[src/rtl/banco_salidas_pkg.sv]
// Shared constants for the output-port bank: default widths/depths and port indices.
package banco_salidas_pkg;
  localparam int DW_DEF      = 8;
  localparam int DEPTH_DEF   = 4;
  localparam int NUM_PUERTOS = 4;
  localparam int PUERTO_A    = 0;
  localparam int PUERTO_B    = 1;
  localparam int PUERTO_C    = 2;
  localparam int PUERTO_D    = 3;
endpackage

[src/rtl/banco_salidas_if.sv]
// Bus between the datapath/consumers (master) and the output-port bank (slave).
interface banco_salidas_if #(parameter int DW = 8);
  logic [DW-1:0] dato;
  logic [3:0]    we_s_r;
  logic [3:0]    clr_ovf;
  logic [3:0]    ready_out;
  logic [DW-1:0] datos_outA;
  logic [DW-1:0] datos_outB;
  logic [DW-1:0] datos_outC;
  logic [DW-1:0] datos_outD;
  logic [3:0]    valid_out;
  logic [3:0]    lleno;
  logic [3:0]    ovf;

  modport master (
    output dato, we_s_r, clr_ovf, ready_out,
    input  datos_outA, datos_outB, datos_outC, datos_outD, valid_out, lleno, ovf
  );

  modport slave (
    input  dato, we_s_r, clr_ovf, ready_out,
    output datos_outA, datos_outB, datos_outC, datos_outD, valid_out, lleno, ovf
  );
endinterface

[src/rtl/banco_salidas_fifo_salida.sv]
// One output-port FIFO: storage, pointers, occupancy, full/valid and overflow flag.
// STICKY_OVF_EN makes ovf hold until clr_ovf; otherwise ovf is a one-cycle drop pulse.
module fifo_salida
  import banco_salidas_pkg::*;
#(
  parameter int DW    = DW_DEF,
  parameter int DEPTH = DEPTH_DEF
) (
  input  logic          clk,
  input  logic          reset,
  input  logic [DW-1:0] dato,
  input  logic          we,
  input  logic          ready,
  input  logic          clr_ovf,
  output logic [DW-1:0] datos_out,
  output logic          valid,
  output logic          lleno,
  output logic          ovf
);
  localparam int AW = $clog2(DEPTH);
  localparam int CW = AW + 1;

  logic [DW-1:0] mem [DEPTH];
  logic [AW-1:0] wr_ptr, rd_ptr;
  logic [CW-1:0] count;
  logic [DW-1:0] last_q;
  logic          pop, push, drop;

  assign valid = (count != '0);
  assign lleno = (count == CW'(DEPTH));
  assign pop   = valid & ready;
  assign push  = we & (~lleno | pop);
  assign drop  = we & lleno & ~pop;

  // An empty port shows the last byte it handed out rather than stale storage.
  assign datos_out = valid ? mem[rd_ptr] : last_q;

  always_ff @(posedge clk) begin
    if (push && !reset)
      mem[wr_ptr] <= dato;
  end

  always_ff @(posedge clk) begin
    if (reset) begin
      wr_ptr <= '0;
      rd_ptr <= '0;
      count  <= '0;
      last_q <= '0;
    end else begin
      if (push)
        wr_ptr <= wr_ptr + AW'(1);
      if (pop) begin
        rd_ptr <= rd_ptr + AW'(1);
        last_q <= mem[rd_ptr];
      end
      case ({push, pop})
        2'b10:   count <= count + CW'(1);
        2'b01:   count <= count - CW'(1);
        default: count <= count;
      endcase
    end
  end

`ifdef STICKY_OVF_EN
  always_ff @(posedge clk) begin
    if (reset)
      ovf <= 1'b0;
    else
      ovf <= drop | (ovf & ~clr_ovf);
  end
`else
  logic unused_clr_ovf;
  assign unused_clr_ovf = clr_ovf;

  always_ff @(posedge clk) begin
    if (reset)
      ovf <= 1'b0;
    else
      ovf <= drop;
  end
`endif
endmodule

[src/rtl/banco_salidas.sv]
// Output-port bank: four independent port FIFOs fed by the datapath write strobes.
// Build option STICKY_OVF_EN selects sticky overflow flags in every port.
module banco_salidas
  import banco_salidas_pkg::*;
#(
  parameter int DW    = DW_DEF,
  parameter int DEPTH = DEPTH_DEF
) (
  input  logic clk,
  input  logic reset,
  banco_salidas_if.slave bus
);
  logic [DW-1:0]          datos [NUM_PUERTOS];
  logic [NUM_PUERTOS-1:0] valid_v, lleno_v, ovf_v;

  for (genvar i = 0; i < NUM_PUERTOS; i++) begin : g_puerto
    fifo_salida #(.DW(DW), .DEPTH(DEPTH)) u_fifo (
      .clk       (clk),
      .reset     (reset),
      .dato      (bus.dato),
      .we        (bus.we_s_r[i]),
      .ready     (bus.ready_out[i]),
      .clr_ovf   (bus.clr_ovf[i]),
      .datos_out (datos[i]),
      .valid     (valid_v[i]),
      .lleno     (lleno_v[i]),
      .ovf       (ovf_v[i])
    );
  end

  assign bus.datos_outA = datos[PUERTO_A];
  assign bus.datos_outB = datos[PUERTO_B];
  assign bus.datos_outC = datos[PUERTO_C];
  assign bus.datos_outD = datos[PUERTO_D];
  assign bus.valid_out  = valid_v;
  assign bus.lleno      = lleno_v;
  assign bus.ovf        = ovf_v;
endmodule

[src/flat_wrapper.sv]
// flat-port wrapper written by rule: the top's interface ports become plain ports
module banco_salidas_flat import banco_salidas_pkg::*;
#(
  parameter int DW    = DW_DEF,
  parameter int DEPTH = DEPTH_DEF
)
  (clk, reset, bus_dato, bus_we_s_r, bus_clr_ovf, bus_ready_out, bus_datos_outA, bus_datos_outB, bus_datos_outC, bus_datos_outD, bus_valid_out, bus_lleno, bus_ovf);
  banco_salidas_if #(.DW(DW)) bus_i ();
  input  logic clk;
  input  logic reset;
  input wire logic [$bits(bus_i.dato)-1:0] bus_dato;
  input wire logic [$bits(bus_i.we_s_r)-1:0] bus_we_s_r;
  input wire logic [$bits(bus_i.clr_ovf)-1:0] bus_clr_ovf;
  input wire logic [$bits(bus_i.ready_out)-1:0] bus_ready_out;
  output wire logic [$bits(bus_i.datos_outA)-1:0] bus_datos_outA;
  output wire logic [$bits(bus_i.datos_outB)-1:0] bus_datos_outB;
  output wire logic [$bits(bus_i.datos_outC)-1:0] bus_datos_outC;
  output wire logic [$bits(bus_i.datos_outD)-1:0] bus_datos_outD;
  output wire logic [$bits(bus_i.valid_out)-1:0] bus_valid_out;
  output wire logic [$bits(bus_i.lleno)-1:0] bus_lleno;
  output wire logic [$bits(bus_i.ovf)-1:0] bus_ovf;
  assign bus_i.dato = bus_dato;
  assign bus_i.we_s_r = bus_we_s_r;
  assign bus_i.clr_ovf = bus_clr_ovf;
  assign bus_i.ready_out = bus_ready_out;
  assign bus_datos_outA = bus_i.datos_outA;
  assign bus_datos_outB = bus_i.datos_outB;
  assign bus_datos_outC = bus_i.datos_outC;
  assign bus_datos_outD = bus_i.datos_outD;
  assign bus_valid_out = bus_i.valid_out;
  assign bus_lleno = bus_i.lleno;
  assign bus_ovf = bus_i.ovf;
  banco_salidas #(.DW(DW), .DEPTH(DEPTH)) u_core (.clk(clk), .reset(reset), .bus(bus_i));
endmodule
[config.mk]
export PLATFORM = ihp-sg13g2
export DESIGN_NAME = banco_salidas_flat
export DESIGN_NICKNAME = d
export VERILOG_FILES = /design/src/rtl/banco_salidas_pkg.sv /design/src/rtl/banco_salidas_if.sv /design/src/rtl/banco_salidas_fifo_salida.sv /design/src/rtl/banco_salidas.sv /design/src/flat_wrapper.sv
export SDC_FILE = /design/constraint.sdc
export NUM_CORES = 1
export LEC_CHECK = 0
export BUFFER_PORTS_ARGS = -buffer_cell sg13g2_buf_4
export CORE_MARGIN = 25
export CORE_UTILIZATION = 60
export DETAILED_ROUTE_END_ITERATION = 12
export PLACE_DENSITY = 0.87
export REMOVE_ABC_BUFFERS = 1
export SLEW_MARGIN = 40
export SYNTH_ARGS = -nofsm -noshare
export SYNTH_HDL_FRONTEND = slang
export SYNTH_SLANG_ARGS = --single-unit
[constraint.sdc]
create_clock -name clk -period 1.5 [get_ports clk]
set_input_delay 0.075 -clock clk [delete_from_list [all_inputs] [get_ports clk]]
set_output_delay 0.075 -clock clk [all_outputs]
set_load 0.02 [all_outputs]
**Word level (Yosys, flattened, before mapping)**

Memory sizes are Yosys's and may differ from the RTL's. A register that Yosys moved wholly into a read port is not among the register bits.
Cells that the tools add are included.

- Add/sub/neg operators: 16
- Equal/unequal tests: 12
- Multiplexer cells: 24
- Bitwise logic cells: 28
- Reduce and logical (&&, ||, !) cells: 13

Operators with widths:

| cell | number |
|---|---|
| two-way mux 8 bit | 4 |
| case mux 3 bit (2 select lines) | 4 |
| adder 2 x 1 -> 2 bit, second input constant | 8 |
| bitwise AND 1 bit | 16 |
| two-way mux 2 bit | 8 |
| adder 3 x 1 -> 3 bit, second input constant | 4 |
| equality test 3 bit, second input constant | 4 |
| nonzero test 3 bit | 4 |
| subtractor 3 x 1 -> 3 bit, second input constant | 4 |
| equality test 2 x 1 -> 1 bit, second input constant | 4 |
| equality test 2 bit, second input constant | 4 |
| two-way mux 1 bit | 8 |
| inverter 1 bit | 8 |
| nonzero test 2 bit | 4 |
| logical AND 1 bit | 4 |
| bitwise OR 1 bit | 4 |
| zero test 1 bit | 1 |

- Register bits after elaboration: 64
- RAM bits: 128
- Output and inout bits: 44
- Memories: 4

Memory list:

| name | depth | bits a word | rd ports | clocked after Yosys merged registers in | wr ports | line | source |
|---|---|---|---|---|---|---|---|
| u_core.g_puerto[0].u_fifo.mem | 4 | 8 | 1 | 1 | 1 | banco_salidas_fifo_salida.sv:23 | `logic [DW-1:0] mem [DEPTH];` |
| u_core.g_puerto[1].u_fifo.mem | 4 | 8 | 1 | 1 | 1 | banco_salidas_fifo_salida.sv:23 |  |
| u_core.g_puerto[2].u_fifo.mem | 4 | 8 | 1 | 1 | 1 | banco_salidas_fifo_salida.sv:23 |  |
| u_core.g_puerto[3].u_fifo.mem | 4 | 8 | 1 | 1 | 1 | banco_salidas_fifo_salida.sv:23 |  |

**Logic depth before layout (Yosys ltp)**

Gate-level depths: netlist of the first run.

- Depth after elaboration: 7
- Depth in mapped cells: 7
- Depth with buffers taken out: 4

**By module**

Synthesis of the first run repeated with hierarchy kept, for this count alone.

- Cell total of the unflattened synthesis: 740
- Area total of the unflattened synthesis: 17,164.2 sq um

Modules (own cells, without submodules):

| module | instances | cells an instance | area an instance (sq um) | sequential area each (sq um) |
|---|---|---|---|---|
| fifo_salida | 4 | 185 | 4,291.1 | 2,449.4 |

**Least setup slack after synthesis of the first run**

No wires, ideal clock.

- Path type: reg-to-reg
- Start: reg u_core.g_puerto[2].u_fifo.count[2]
- End: mem u_core.g_puerto[2].u_fifo.mem[0][7]
- Data arrival time: 0.908 ns
- Data required time: 1.377 ns
- Setup slack: 0.468 ns
- Stages on the path, launching flop included: 8
- Path buffers: 3
- Period minus slack after synthesis: 1.032 ns
- Path through: dfrbpq_1 > buf_8 > nor2b_2 > a21o_1 > buf_4 > or4_1 > buf_8 > mux2_2

- Cells in the longest elaborated chain, start to end: 7
- Elaborated cells between the ends (all ways): 9
- Classes of those cells: eq/ne: 1; mux: 2; bitwise: 4; reduce/logical: 2

RTL lines:

| item | line | source |
|---|---|---|
| start, declared | banco_salidas_fifo_salida.sv:25 | `logic [CW-1:0] count;` |
| start signal, assigned | banco_salidas_fifo_salida.sv:57 | `2'b10: count <= count + CW'(1);` |
| start signal, assigned | banco_salidas_fifo_salida.sv:58 | `2'b01: count <= count - CW'(1);` |
| start signal, assigned | banco_salidas_fifo_salida.sv:59 | `default: count <= count;` |
| nonzero test 3 bit / equality test 3 bit (equally long branches) | banco_salidas_fifo_salida.sv:29, banco_salidas_fifo_salida.sv:30 |  |
| bitwise AND 1 bit / inverter 1 bit (equally long branches) | banco_salidas_fifo_salida.sv:31, banco_salidas_fifo_salida.sv:32 |  |
| bitwise OR 1 bit * | banco_salidas_fifo_salida.sv:32 | `assign push = we & (~lleno \| pop);` |
| bitwise AND 1 bit * | banco_salidas_fifo_salida.sv:32 |  |
| logical AND 1 bit * | banco_salidas_fifo_salida.sv:39 | `if (push && !reset)` |
| two-way mux 1 bit * | banco_salidas_fifo_salida.sv:39 |  |
| two-way mux 1 bit (not written as such) * | banco_salidas_fifo_salida.sv:40 | `mem[wr_ptr] <= dato;` |
| end, declared | banco_salidas_fifo_salida.sv:23 |  |

Every way passes the cells marked *; elsewhere a longest branch is shown, timed or not.

**Worst setup path in the final report of the first run**

- Start: reg u_core.g_puerto[3].u_fifo.count[1]
- End: out bus_datos_outD[7]

- Cells in the longest elaborated chain, start to end: 2

RTL lines:

| item | line | source |
|---|---|---|
| start, declared | banco_salidas_fifo_salida.sv:25 |  |
| start signal, assigned | banco_salidas_fifo_salida.sv:57 |  |
| start signal, assigned | banco_salidas_fifo_salida.sv:58 |  |
| start signal, assigned | banco_salidas_fifo_salida.sv:59 |  |
| nonzero test 3 bit | banco_salidas_fifo_salida.sv:29 | `assign valid = (count != '0);` |
| two-way mux 8 bit | banco_salidas_fifo_salida.sv:36 | `assign datos_out = valid ? mem[rd_ptr] : last_q;` |
| end, declared | flat_wrapper.sv:18 | `output wire logic [$bits(bus_i.datos_outD)-1:0] bus_datos_outD;` |

No other way between the ends.

==> flow_metrics.env, run 1 <==
export IMPL_status="complete, but fails checks"
export IMPL_violations="max-fanout violations"
export IMPL_fp_dieW_um=224
export IMPL_vias_per_cell=5.71
export IMPL_num_io_pins=66
export IMPL_fp_dieH_um=224
export IMPL_synth_top_area_share_pct=54.0
export IMPL_leakage_uw=0.678
export IMPL_fin_crit_ns=1.41
export IMPL_p_comb_share_pct=11.8
export IMPL_areaGrowthSynthToFinish_pct=17.8
export IMPL_drive_gt1_share_pct=18.1
export IMPL_required_ns=1.42
export IMPL_initial_core_util_pct=61.6
export IMPL_setup_tns_ns=0
export IMPL_grt_pass1_vias=6528
export IMPL_synth_cells=791
export IMPL_powerDensity_nw_per_um2=731
export IMPL_cts_inserted_buffers=49
export IMPL_cp_arrival_ns=1.33
export IMPL_clk_pin_slew_ns=0.03
export IMPL_dieArea_um2=50200
export IMPL_fin_crit_sh_pct=93.9
export IMPL_insertion_delay_ns=0.37
export IMPL_yosysSeqAreaShare_pct=54.0
export IMPL_cp_end_kind="primary output"
export IMPL_synth_seq_cells=200
export IMPL_gr_total_overflow=0
export IMPL_critPathSlowestCell="or3_2"
export IMPL_peakVddDrop_mv=9.38
export IMPL_switchingPower_uw=2730
export IMPL_nFillCells=1148
export IMPL_core_area_um2=29500
export IMPL_stdcell_count=1087
export IMPL_crit_fanout=8
export IMPL_crit_type="reg -> out"
export IMPL_drv_fanout=1
export IMPL_drc_errors=0
export IMPL_metal4_length_um=595
export IMPL_vias=6203
export IMPL_place_gp_congestion=0.494
export IMPL_clock_sinks=200
export IMPL_cts_tree="built"
export IMPL_postRouteAntennaNets=0
export IMPL_grt_antenna_before_repair=0
export IMPL_swShare_pct=17.5
export IMPL_crit_path_max_incr_delay_ns=0.22
export IMPL_routed_wl_um=28400
export IMPL_cts_max_level=5
export IMPL_dr_pass1_iters=4
export IMPL_setup_violations=0
export IMPL_p_seq_share_pct=57.6
export IMPL_internal_power_uw=12900
export IMPL_max_clock_freq_mhz=710
export IMPL_synth_avg_cell_area_um2=23.0
export IMPL_clkPwrFrac_pct=30.7
export IMPL_cts_max_path_buffers=3
export IMPL_ys_flop_type="dfrbpq_1"
export IMPL_synth_area_leaders="dfrbpq_1, mux2_1, mux4_1"
export IMPL_startpoint_type="flop"
export IMPL_hold_viol_final=0
export IMPL_metal2_length_um=15800
export IMPL_synthesis_area_um2=18200
export IMPL_max_slew_margin_rel_pct=87.7
export IMPL_io_buffers=61
export IMPL_route_metal3_wl_um=11900
export IMPL_drv_slew=0
export IMPL_rsz0062_at_grt="no"
export IMPL_skew_ns=0.00721
export IMPL_rows=45
export IMPL_hold_class="in -> reg"
export IMPL_synth_most_common_cell="dfrbpq_1"
export IMPL_worst_pin_slew_ns=0.309
export IMPL_dp_final_hpwl_um=20400
export IMPL_grt_usage_pct=7.54
export IMPL_grt_pass1_wl_um=44900
export IMPL_critPathBufInv=3
export IMPL_crit_family="buffers and inverters"
export IMPL_grt_max_degree=17
export IMPL_cts_root_buf="buf_8"
export IMPL_taps=0
export IMPL_synth_yosys_warnings=1
export IMPL_nets=1103
export IMPL_crit_chain="buf_1 -> or3_2 -> buf_2 -> mux2_1 -> buf_4"
export IMPL_place_inst=1013
export IMPL_first_iter_violations=303
export IMPL_yosysTopAreaCell="dfrbpq_1"
export IMPL_yosys_top_cells_count="dfrbpq_1, mux2_1, nand2_1"
export IMPL_diodes=0
export IMPL_drv_cap=0
export IMPL_wl_per_cell_um=26.1
export IMPL_synth_distinct_cells=30
-- cell usage in the layout, fill, tap and decap left out, types with 16 or more instances in the layout --
cell | netlist | routed
buf_8 | 28 | 33
mux4_1 | 32 | 32
buf_1 | 41 | 55
buf_4 | 21 | 62
nor2_1 | 28 | 28
mux2_1 | 100 | 100
inv_1 | 20 | 28
o21ai_1 | 16 | 16
tiehi | 1 | 200
mux2_2 | 60 | 60
nand2_1 | 76 | 76
buf_16 | 0 | 16
a21oi_1 | 56 | 56
dfrbpq_1 | 200 | 199
-- worst min-delay path: cells and delay by family --
family   cells  cell delay [ns]
mux          1             0.14
buf+inv      2             0.19
-- cell families after synthesis --
kind of cell / Yosys count / synth area share (%)
flops: 200 / 54.0
mux: 192 / 23.3
simple gates: 188 / 9.59
buf+inv: 118 / 7.95
compound gates: 76 / 3.88
xor+xnor: 16 / 1.28
other cells: 1 / 0.0400
-- metal layers --
metal | GRT usage [%] | share of wire [%] | vias up
Metal1 | - | - | 3315
Metal2 | 19.4 | 56 | 2764
Metal3 | 11.5 | 42 | 122
Metal4 | 0.137 | 2.1 | 2
Metal5 | 0 | 0.021 | -
-- cell type report --
cell class	count	area, um2	share of cell area, %
Timing Repair Buffer	138	1580	7.37
Clock buffer	49	1500	7.03
Clock inverter	8	43.5	0.204
Tie cell	200	1450	6.78
Sequential cell	200	9800	45.8
Multi-Input combinational cell	472	6910	32.3
Inverter	20	109	0.509
-- worst paths after layout --
path / start / slack, ns / cells after the start / to
worst max-delay path: u_core.g_puerto[3].u_fifo.count[1]$_SDFFE_PP0P_ / 0.09 / 5 / bus_datos_outD[7]
worst min-delay path: bus_dato[3] / 0.07 / 3 / u_core.g_puerto[1].u_fifo.mem[3][3]$_DFFE_PP_
worst min register to register: u_core.g_puerto[1].u_fifo.last_q[3]$_SDFFE_PP0P_ / 0.29 / 2 / u_core.g_puerto[1].u_fifo.last_q[3]$_SDFFE_PP0P_
worst max register to register: u_core.g_puerto[1].u_fifo.count[2]$_SDFFE_PP0P_ / 0.24 / 5 / u_core.g_puerto[1].u_fifo.mem[2][5]$_DFFE_PP_
-- flip-flops by register name (all words and copies together) (netlist names), named ones only --
signal / cells
u_core.g_puerto.u_fifo.wr_ptr: 8
u_core.g_puerto.u_fifo.mem: 128
u_core.g_puerto.u_fifo.last_q: 32
u_core.g_puerto.u_fifo.count: 12
u_core.g_puerto.u_fifo.rd_ptr: 8
u_core.g_puerto.u_fifo.ovf: 4
-- through the flow --
| step | power (uW) | utilization (%) | instance area (um2) | hold slack [ns] | setup slack [ns] |
|---|---|---|---|---|---|
| after floorplan | 10200 | - | 18300 | 0.128 | 0.367 |
| after global placement | 10800 | 66.5 | 19600 | 0.272 | 0.282 |
| after detailed placement | 10900 | 66.5 | 19600 | 0.278 | 0.235 |
| after CTS | 15700 | 72.4 | 21300 | 0.0406 | 0.00110 |
| after global routing | 16100 | 72.6 | 21400 | 0.0491 | 0.00298 |
| final | 15600 | 72.6 | 21400 | 0.0671 | 0.0910 |
-- power by group through the flow --
stage               clock [uW]  combinational [uW]  sequential [uW]
floorplan                    0                1290             8910
global placement             0                1750             9010
detailed placement           0                1800             9060
CTS                       4830                1840             9010
global route              5060                2000             9080
finish                    4800                1840             9000
-- what timing repair did --
| item | CTS | global route |
|---|---|---|
| setup endpoints to repair | 10 | 26 |
| setup buffers | 0 | 5 |
| endpoints found under the hold margin | 35 | 0 |
| hold buffers | 12 | 0 |
| pin swaps | 0 | 3 |
| gates resized for setup | 2 | 4 |
Power figures use the tool's default switching activity.
==> run 2: changes to the inputs <==
--- a/config.mk
+++ b/config.mk
@@ -6,12 +6,14 @@
 export NUM_CORES = 1
 export LEC_CHECK = 0
 export BUFFER_PORTS_ARGS = -buffer_cell sg13g2_buf_4
+export CELL_PAD_IN_SITES_DETAIL_PLACEMENT = 1
+export CELL_PAD_IN_SITES_GLOBAL_PLACEMENT = 1
 export CORE_MARGIN = 25
-export CORE_UTILIZATION = 60
+export CORE_UTILIZATION = 51
 export DETAILED_ROUTE_END_ITERATION = 12
 export PLACE_DENSITY = 0.87
 export REMOVE_ABC_BUFFERS = 1
-export SLEW_MARGIN = 40
+export SLEW_MARGIN = 15
 export SYNTH_ARGS = -nofsm -noshare
 export SYNTH_HDL_FRONTEND = slang
 export SYNTH_SLANG_ARGS = --single-unit
==> run 2 against run 1 <==
The run still ends with max-fanout violations unresolved. Count of clock-buffer cells in the layout unchanged. Sequential share of layout area hardly changed. Critical path type unchanged. Global-route usage decreased by 0.31 points. First-iteration DRC count decreased by 2.0%. Setup slack gained 0.023 ns. Routed wire length increased by 7.6%. Critical path depth fell by 1. Register-to-register slack lost 0.02 ns. Clock skew up 0.0014 ns. Via count shrank 1.7%. Flip-flop and latch count stayed put.
==> flow_metrics.env, run 2 (synthesis gave the netlist of run 1 again) <==
export IMPL_grt_pass1_vias=6974
export IMPL_vias_per_cell=5.63
export IMPL_grt_max_degree=17
export IMPL_powerDensity_nw_per_um2=732
export IMPL_insertion_delay_ns=0.38
export IMPL_routed_wl_um=30500
export IMPL_fin_crit_sh_pct=92.4
export IMPL_nets=1100
export IMPL_skew_ns=0.00866
export IMPL_place_inst=1013
export IMPL_vias=6098
export IMPL_dp_final_hpwl_um=21700
export IMPL_cts_max_path_buffers=3
export IMPL_ff2ff_setup_slack_ns=0.22
export IMPL_startpoint_type="flop"
export IMPL_crit_chain="buf_2 -> mux4_1 -> mux2_1 -> buf_4"
export IMPL_largest_register="u_core.g_puerto.u_fifo.mem"
export IMPL_status="complete, but fails checks"
export IMPL_crit_path_max_incr_delay_ns=0.32
export IMPL_crit_type="reg -> out"
export IMPL_cts_root_buf="buf_8"
export IMPL_route_metal3_wl_um=12100
export IMPL_setup_violations=0
export IMPL_dr_pass1_iters=4
export IMPL_drive_gt1_share_pct=18.5
export IMPL_reg_top3="u_core.g_puerto.u_fifo.mem (128), u_core.g_puerto.u_fifo.last_q (32), u_core.g_puerto.u_fifo.count (12)"
export IMPL_postPlaceCellArea_um2=19600
export IMPL_max_clock_freq_mhz=721
export IMPL_hold_class="in -> reg"
export IMPL_areaGrowthSynthToFinish_pct=17.9
export IMPL_drc_errors=0
export IMPL_max_slew_margin_rel_pct=88.3
export IMPL_drv_slew=0
export IMPL_core_area_um2=34900
export IMPL_worst_pin_slew_ns=0.294
export IMPL_diodes=0
export IMPL_final_util_pct=61.4
export IMPL_fp_dieH_um=239
export IMPL_fp_dieW_um=239
export IMPL_cp_arrival_ns=1.31
export IMPL_peakVddDrop_mv=8.18
export IMPL_drv_cap=0
export IMPL_stdcell_count=1084
export IMPL_critPathSlowestCell="mux4_1"
export IMPL_grt_usage_pct=7.23
export IMPL_num_io_pins=66
export IMPL_initial_core_util_pct=52.1
export IMPL_worst_slack_ns=0.114
export IMPL_required_ns=1.42
export IMPL_final_cell_mix="dfrbpq_1, tiehi, mux2_1"
export IMPL_leakage_uw=0.886
export IMPL_nFillCells=2014
export IMPL_first_iter_violations=297
export IMPL_dieArea_um2=57000
export IMPL_io_buffers=61
export IMPL_rsz0062_at_grt="no"
export IMPL_p_seq_share_pct=57.4
export IMPL_wl_per_cell_um=28.2
export IMPL_metal4_length_um=257
export IMPL_drv_fanout=1
export IMPL_place_gp_congestion=0.475
export IMPL_grt_antenna_before_repair=0
export IMPL_crit_family="multiplexers"
export IMPL_cts_tree="built"
export IMPL_taps=0
export IMPL_clkPwrFrac_pct=30.7
export IMPL_cts_max_level=5
export IMPL_critPathBufInv=2
export IMPL_internal_power_uw=12900
export IMPL_largest_reg_flops=128
export IMPL_clk_pin_slew_ns=0.03
export IMPL_switchingPower_uw=2760
export IMPL_cts_inserted_buffers=49
export IMPL_crit_fanout=8
export IMPL_grt_pass1_wl_um=48700
export IMPL_swShare_pct=17.6
export IMPL_fin_crit_ns=1.39
export IMPL_fin_area_um2=21400
export IMPL_clock_sinks=200
export IMPL_gr_total_overflow=0
export IMPL_place_ws_ns=0.218
export IMPL_cp_end_kind="primary output"
export IMPL_violations="max-fanout violations"
export IMPL_rows=49
export IMPL_hold_viol_final=0
export IMPL_p_comb_share_pct=11.9
export IMPL_setup_tns_ns=0
export IMPL_postRouteAntennaNets=0
export IMPL_metal2_length_um=18100
## run 2: path summary, 6_finish.rpt
check | startpoint | depth (start not counted) | to
max | flop | 4 | bus_datos_outC[2]
min | reset | 3 | u_core.g_puerto[3].u_fifo.wr_ptr[1]$_SDFFE_PP0P_
max reg2reg | u_core.g_puerto[2].u_fifo.count[2]$_SDFFE_PP0P_ | 4 | u_core.g_puerto[2].u_fifo.mem[0][7]$_DFFE_PP_
min reg2reg | u_core.g_puerto[0].u_fifo.last_q[5]$_SDFFE_PP0P_ | 2 | u_core.g_puerto[0].u_fifo.last_q[5]$_SDFFE_PP0P_
## run 2: layout make-up
class	instances	area (um2)	area share [%]
clock buffer	49	1500	7.03
clock inverter	8	43.5	0.203
inverter	20	109	0.509
multi-input combinational	472	6910	32.3
sequential	200	9800	45.8
tie	200	1450	6.78
timing repair buffer	135	1590	7.42
## run 2: repair_timing
action | CTS | global route
gates resized for setup | 3 | 7
hold endpoints to repair | 36 | 0
setup endpoints to repair | 15 | 19
pin swaps | 0 | 1
hold buffers | 11 | 0
setup buffers | 0 | 3
## run 2: per-stage QoR
stage          power (uW)  hold slack (ns)
2_1_floorplan       10200            0.128
3_3_place_gp        10800            0.276
3_5_place_dp        10900            0.282
4_1_cts             15700           0.0459
5_1_grt             16200           0.0592
6_report            15700           0.0593
## run 2: per-layer routing
metal | GRT usage, % | part of all wire (%)
Metal2 | 19.2 | 59
Metal3 | 10.6 | 40
Metal4 | 0.0901 | 0.84
Metal5 | 0 | 0
## run 2: worst min-delay path: stages
cell     delay (ns)
buf_4          0.10
buf_1          0.14
a21oi_1        0.06
## run 2: power groups by stage
| stage | Clock [uW] | Sequential (uW) | Combinational (uW) |
|---|---|---|---|
| 4_1_cts | 4880 | 9000 | 1870 |
| 3_5_place_dp | 0 | 9050 | 1820 |
| 3_3_place_gp | 0 | 9000 | 1770 |
| 5_1_grt | 5100 | 9070 | 2030 |
| 6_report | 4820 | 8990 | 1860 |
| 2_1_floorplan | 0 | 8910 | 1290 |
==> run 3: changes to the inputs <==
--- a/config.mk
+++ b/config.mk
@@ -8,7 +8,6 @@
 export BUFFER_PORTS_ARGS = -buffer_cell sg13g2_buf_4
 export CELL_PAD_IN_SITES_DETAIL_PLACEMENT = 1
 export CELL_PAD_IN_SITES_GLOBAL_PLACEMENT = 1
-export CORE_MARGIN = 25
 export CORE_UTILIZATION = 51
 export DETAILED_ROUTE_END_ITERATION = 12
 export PLACE_DENSITY = 0.87
==> run 3 against run 2 <==
Design area hardly changed. Critical path depth is the same. Setup slack worse by 0.022 ns. Via count increased by 2.3%. First-iteration DRC count grew 0.67%. Flip-flop and latch count is the same. Register-to-register slack barely moved. Global-route usage rose by 0.95 points. The flow still finishes with violations (max-fanout violations). Count of clock-buffer cells in the layout is the same. Core utilization about the same. Critical path type unchanged. Non-clock buffer count grew 2.
==> flow_metrics.env, run 3 (synthesis gave the netlist of run 1 again) <==
export IMPL_status="complete, but fails checks"
export IMPL_violations="max-fanout violations"
export IMPL_areaGrowthSynthToFinish_pct=17.9
export IMPL_worst_pin_slew_ns=0.309
export IMPL_final_cell_mix="dfrbpq_1, tiehi, mux2_1"
export IMPL_largest_register="u_core.g_puerto.u_fifo.mem"
export IMPL_insertion_delay_ns=0.38
export IMPL_fp_dieH_um=224
export IMPL_dieArea_um2=50000
export IMPL_postRouteAntennaNets=0
export IMPL_clk_pin_slew_ns=0.03
export IMPL_nets=1102
export IMPL_critPathSlowestCell="mux4_1"
export IMPL_drc_errors=0
export IMPL_rr_startpoint="u_core.g_puerto[1].u_fifo.count[2]$_SDFFE_PP0P_"
export IMPL_cts_max_path_buffers=3
export IMPL_leakage_uw=0.885
export IMPL_drv_cap=0
export IMPL_cts_inserted_buffers=49
export IMPL_crit_path_max_incr_delay_ns=0.34
export IMPL_routed_wl_um=30200
export IMPL_crit_fanout=8
export IMPL_endpoint="bus_datos_outD[4]"
export IMPL_clock_sinks=200
export IMPL_rsz0062_at_grt="no"
export IMPL_peakVddDrop_mv=11.2
export IMPL_dr_pass1_iters=4
export IMPL_route_metal3_wl_um=12100
export IMPL_place_gp_congestion=0.475
export IMPL_place_ws_ns=0.233
export IMPL_drive_gt1_share_pct=18.8
export IMPL_cts_root_buf="buf_8"
export IMPL_metal4_length_um=313
export IMPL_rr_endpoint="u_core.g_puerto[1].u_fifo.mem[1][1]$_DFFE_PP_"
export IMPL_setup_tns_ns=0
export IMPL_top_layer="Metal4"
export IMPL_grt_usage_pct=8.17
export IMPL_crit_type="reg -> out"
export IMPL_grt_pass1_vias=7000
export IMPL_ff2ff_setup_slack_ns=0.22
export IMPL_vias_per_cell=5.74
export IMPL_cp_depth=4
export IMPL_max_slew_margin_rel_pct=87.7
export IMPL_skew_ns=0.00724
export IMPL_cts_max_level=5
export IMPL_max_clock_freq_mhz=710
export IMPL_cp_arrival_ns=1.33
export IMPL_core_area_um2=34900
export IMPL_largest_reg_flops=128
export IMPL_io_buffers=61
export IMPL_drv_fanout=1
export IMPL_gr_total_overflow=0
export IMPL_hold_viol_final=0
export IMPL_rows=49
export IMPL_crit_chain="buf_2 -> mux4_1 -> mux2_1 -> buf_4"
export IMPL_worstRegToRegCells=4
export IMPL_drv_slew=0
export IMPL_fin_crit_ns=1.41
export IMPL_grt_pass1_wl_um=48300
export IMPL_startpoint_type="flop"
export IMPL_metal2_length_um=17700
export IMPL_first_iter_violations=299
export IMPL_total_power_uw=15700
export IMPL_wl_per_cell_um=27.8
export IMPL_cp_end_kind="primary output"
export IMPL_final_util_pct=61.4
export IMPL_crit_family="multiplexers"
export IMPL_reg_top3="u_core.g_puerto.u_fifo.mem (128), u_core.g_puerto.u_fifo.last_q (32), u_core.g_puerto.u_fifo.count (12)"
export IMPL_hold_class="in -> reg"
export IMPL_vias=6238
export IMPL_initial_core_util_pct=52.1
export IMPL_taps=0
export IMPL_critPathBufInv=2
export IMPL_worst_slack_ns=0.0919
export IMPL_num_io_pins=66
export IMPL_dp_final_hpwl_um=21200
export IMPL_required_ns=1.42
export IMPL_diodes=0
export IMPL_fin_crit_sh_pct=93.9
export IMPL_fp_dieW_um=224
export IMPL_cts_tree="built"
export IMPL_grt_max_degree=17
export IMPL_powerDensity_nw_per_um2=732
export IMPL_setup_violations=0
export IMPL_grt_antenna_before_repair=0
-- run 3: worst min path at each step --
stage | from | end | depth (start not counted)
2_1_floorplan | reset | u_core.g_puerto[0].u_fifo.count[0]$_SDFFE_PP0P_ | 1
3_3_place_gp | bus_we_s_r[2] | u_core.g_puerto[2].u_fifo.ovf$_SDFF_PP0_ | 3
3_5_place_dp | bus_we_s_r[3] | u_core.g_puerto[3].u_fifo.ovf$_SDFF_PP0_ | 3
4_1_cts | bus_ready_out[0] | u_core.g_puerto[0].u_fifo.wr_ptr[0]$_SDFFE_PP0P_ | 5
5_1_grt | bus_dato[7] | u_core.g_puerto[0].u_fifo.mem[3][7]$_DFFE_PP_ | 3
6_report | bus_ready_out[0] | u_core.g_puerto[0].u_fifo.wr_ptr[0]$_SDFFE_PP0P_ | 5
-- run 3: per-stage QoR --
step | std cells | instance area, um2 | hold slack, ns
after CTS | 1084 | 21400 | 0.0505
after global placement | 1014 | 19600 | 0.276
after global routing | 1086 | 21400 | 0.0641
final | 1086 | 21400 | 0.0724
after detailed placement | 1014 | 19600 | 0.281
after floorplan | 892 | 18300 | 0.128
-- run 3: layout make-up --
type,instances,area [um2]
Inverter,20,109
Fill cell,2032,13400
Clock inverter,8,43.5
Tie cell,200,1450
Multi-Input combinational cell,472,6910
Clock buffer,49,1500
Timing Repair Buffer,137,1600
Sequential cell,200,9800
-- run 3: power by group --
part	total (uW)	switching (uW)	internal [uW]
combinational	1870	736	1130
sequential	8990	390	8600
clock	4820	1640	3180
-- run 3: tightest hold or removal path, delay by kind of cell --
| kind | cells | cell delay (ns) |
|---|---|---|
| xor+xnor | 1 | 0.08 |
| compound gates | 1 | 0.12 |
| simple gates | 2 | 0.07 |
| buf+inv | 1 | 0.07 |
-- run 3: what timing repair did --
item,in CTS,in global routing
resized for setup,3,5
pin swaps,1,1
hold endpoints to repair,38,0
setup buffers,1,2
setup endpoints to repair,16,17
hold buffers,12,0
-- run 3: per-layer routing --
layer,global-route usage [%],vias up
Metal3,11.9,52
Metal4,0.00870,0
Metal2,21.9,2875
Metal1,-,3311
Metal5,0,-
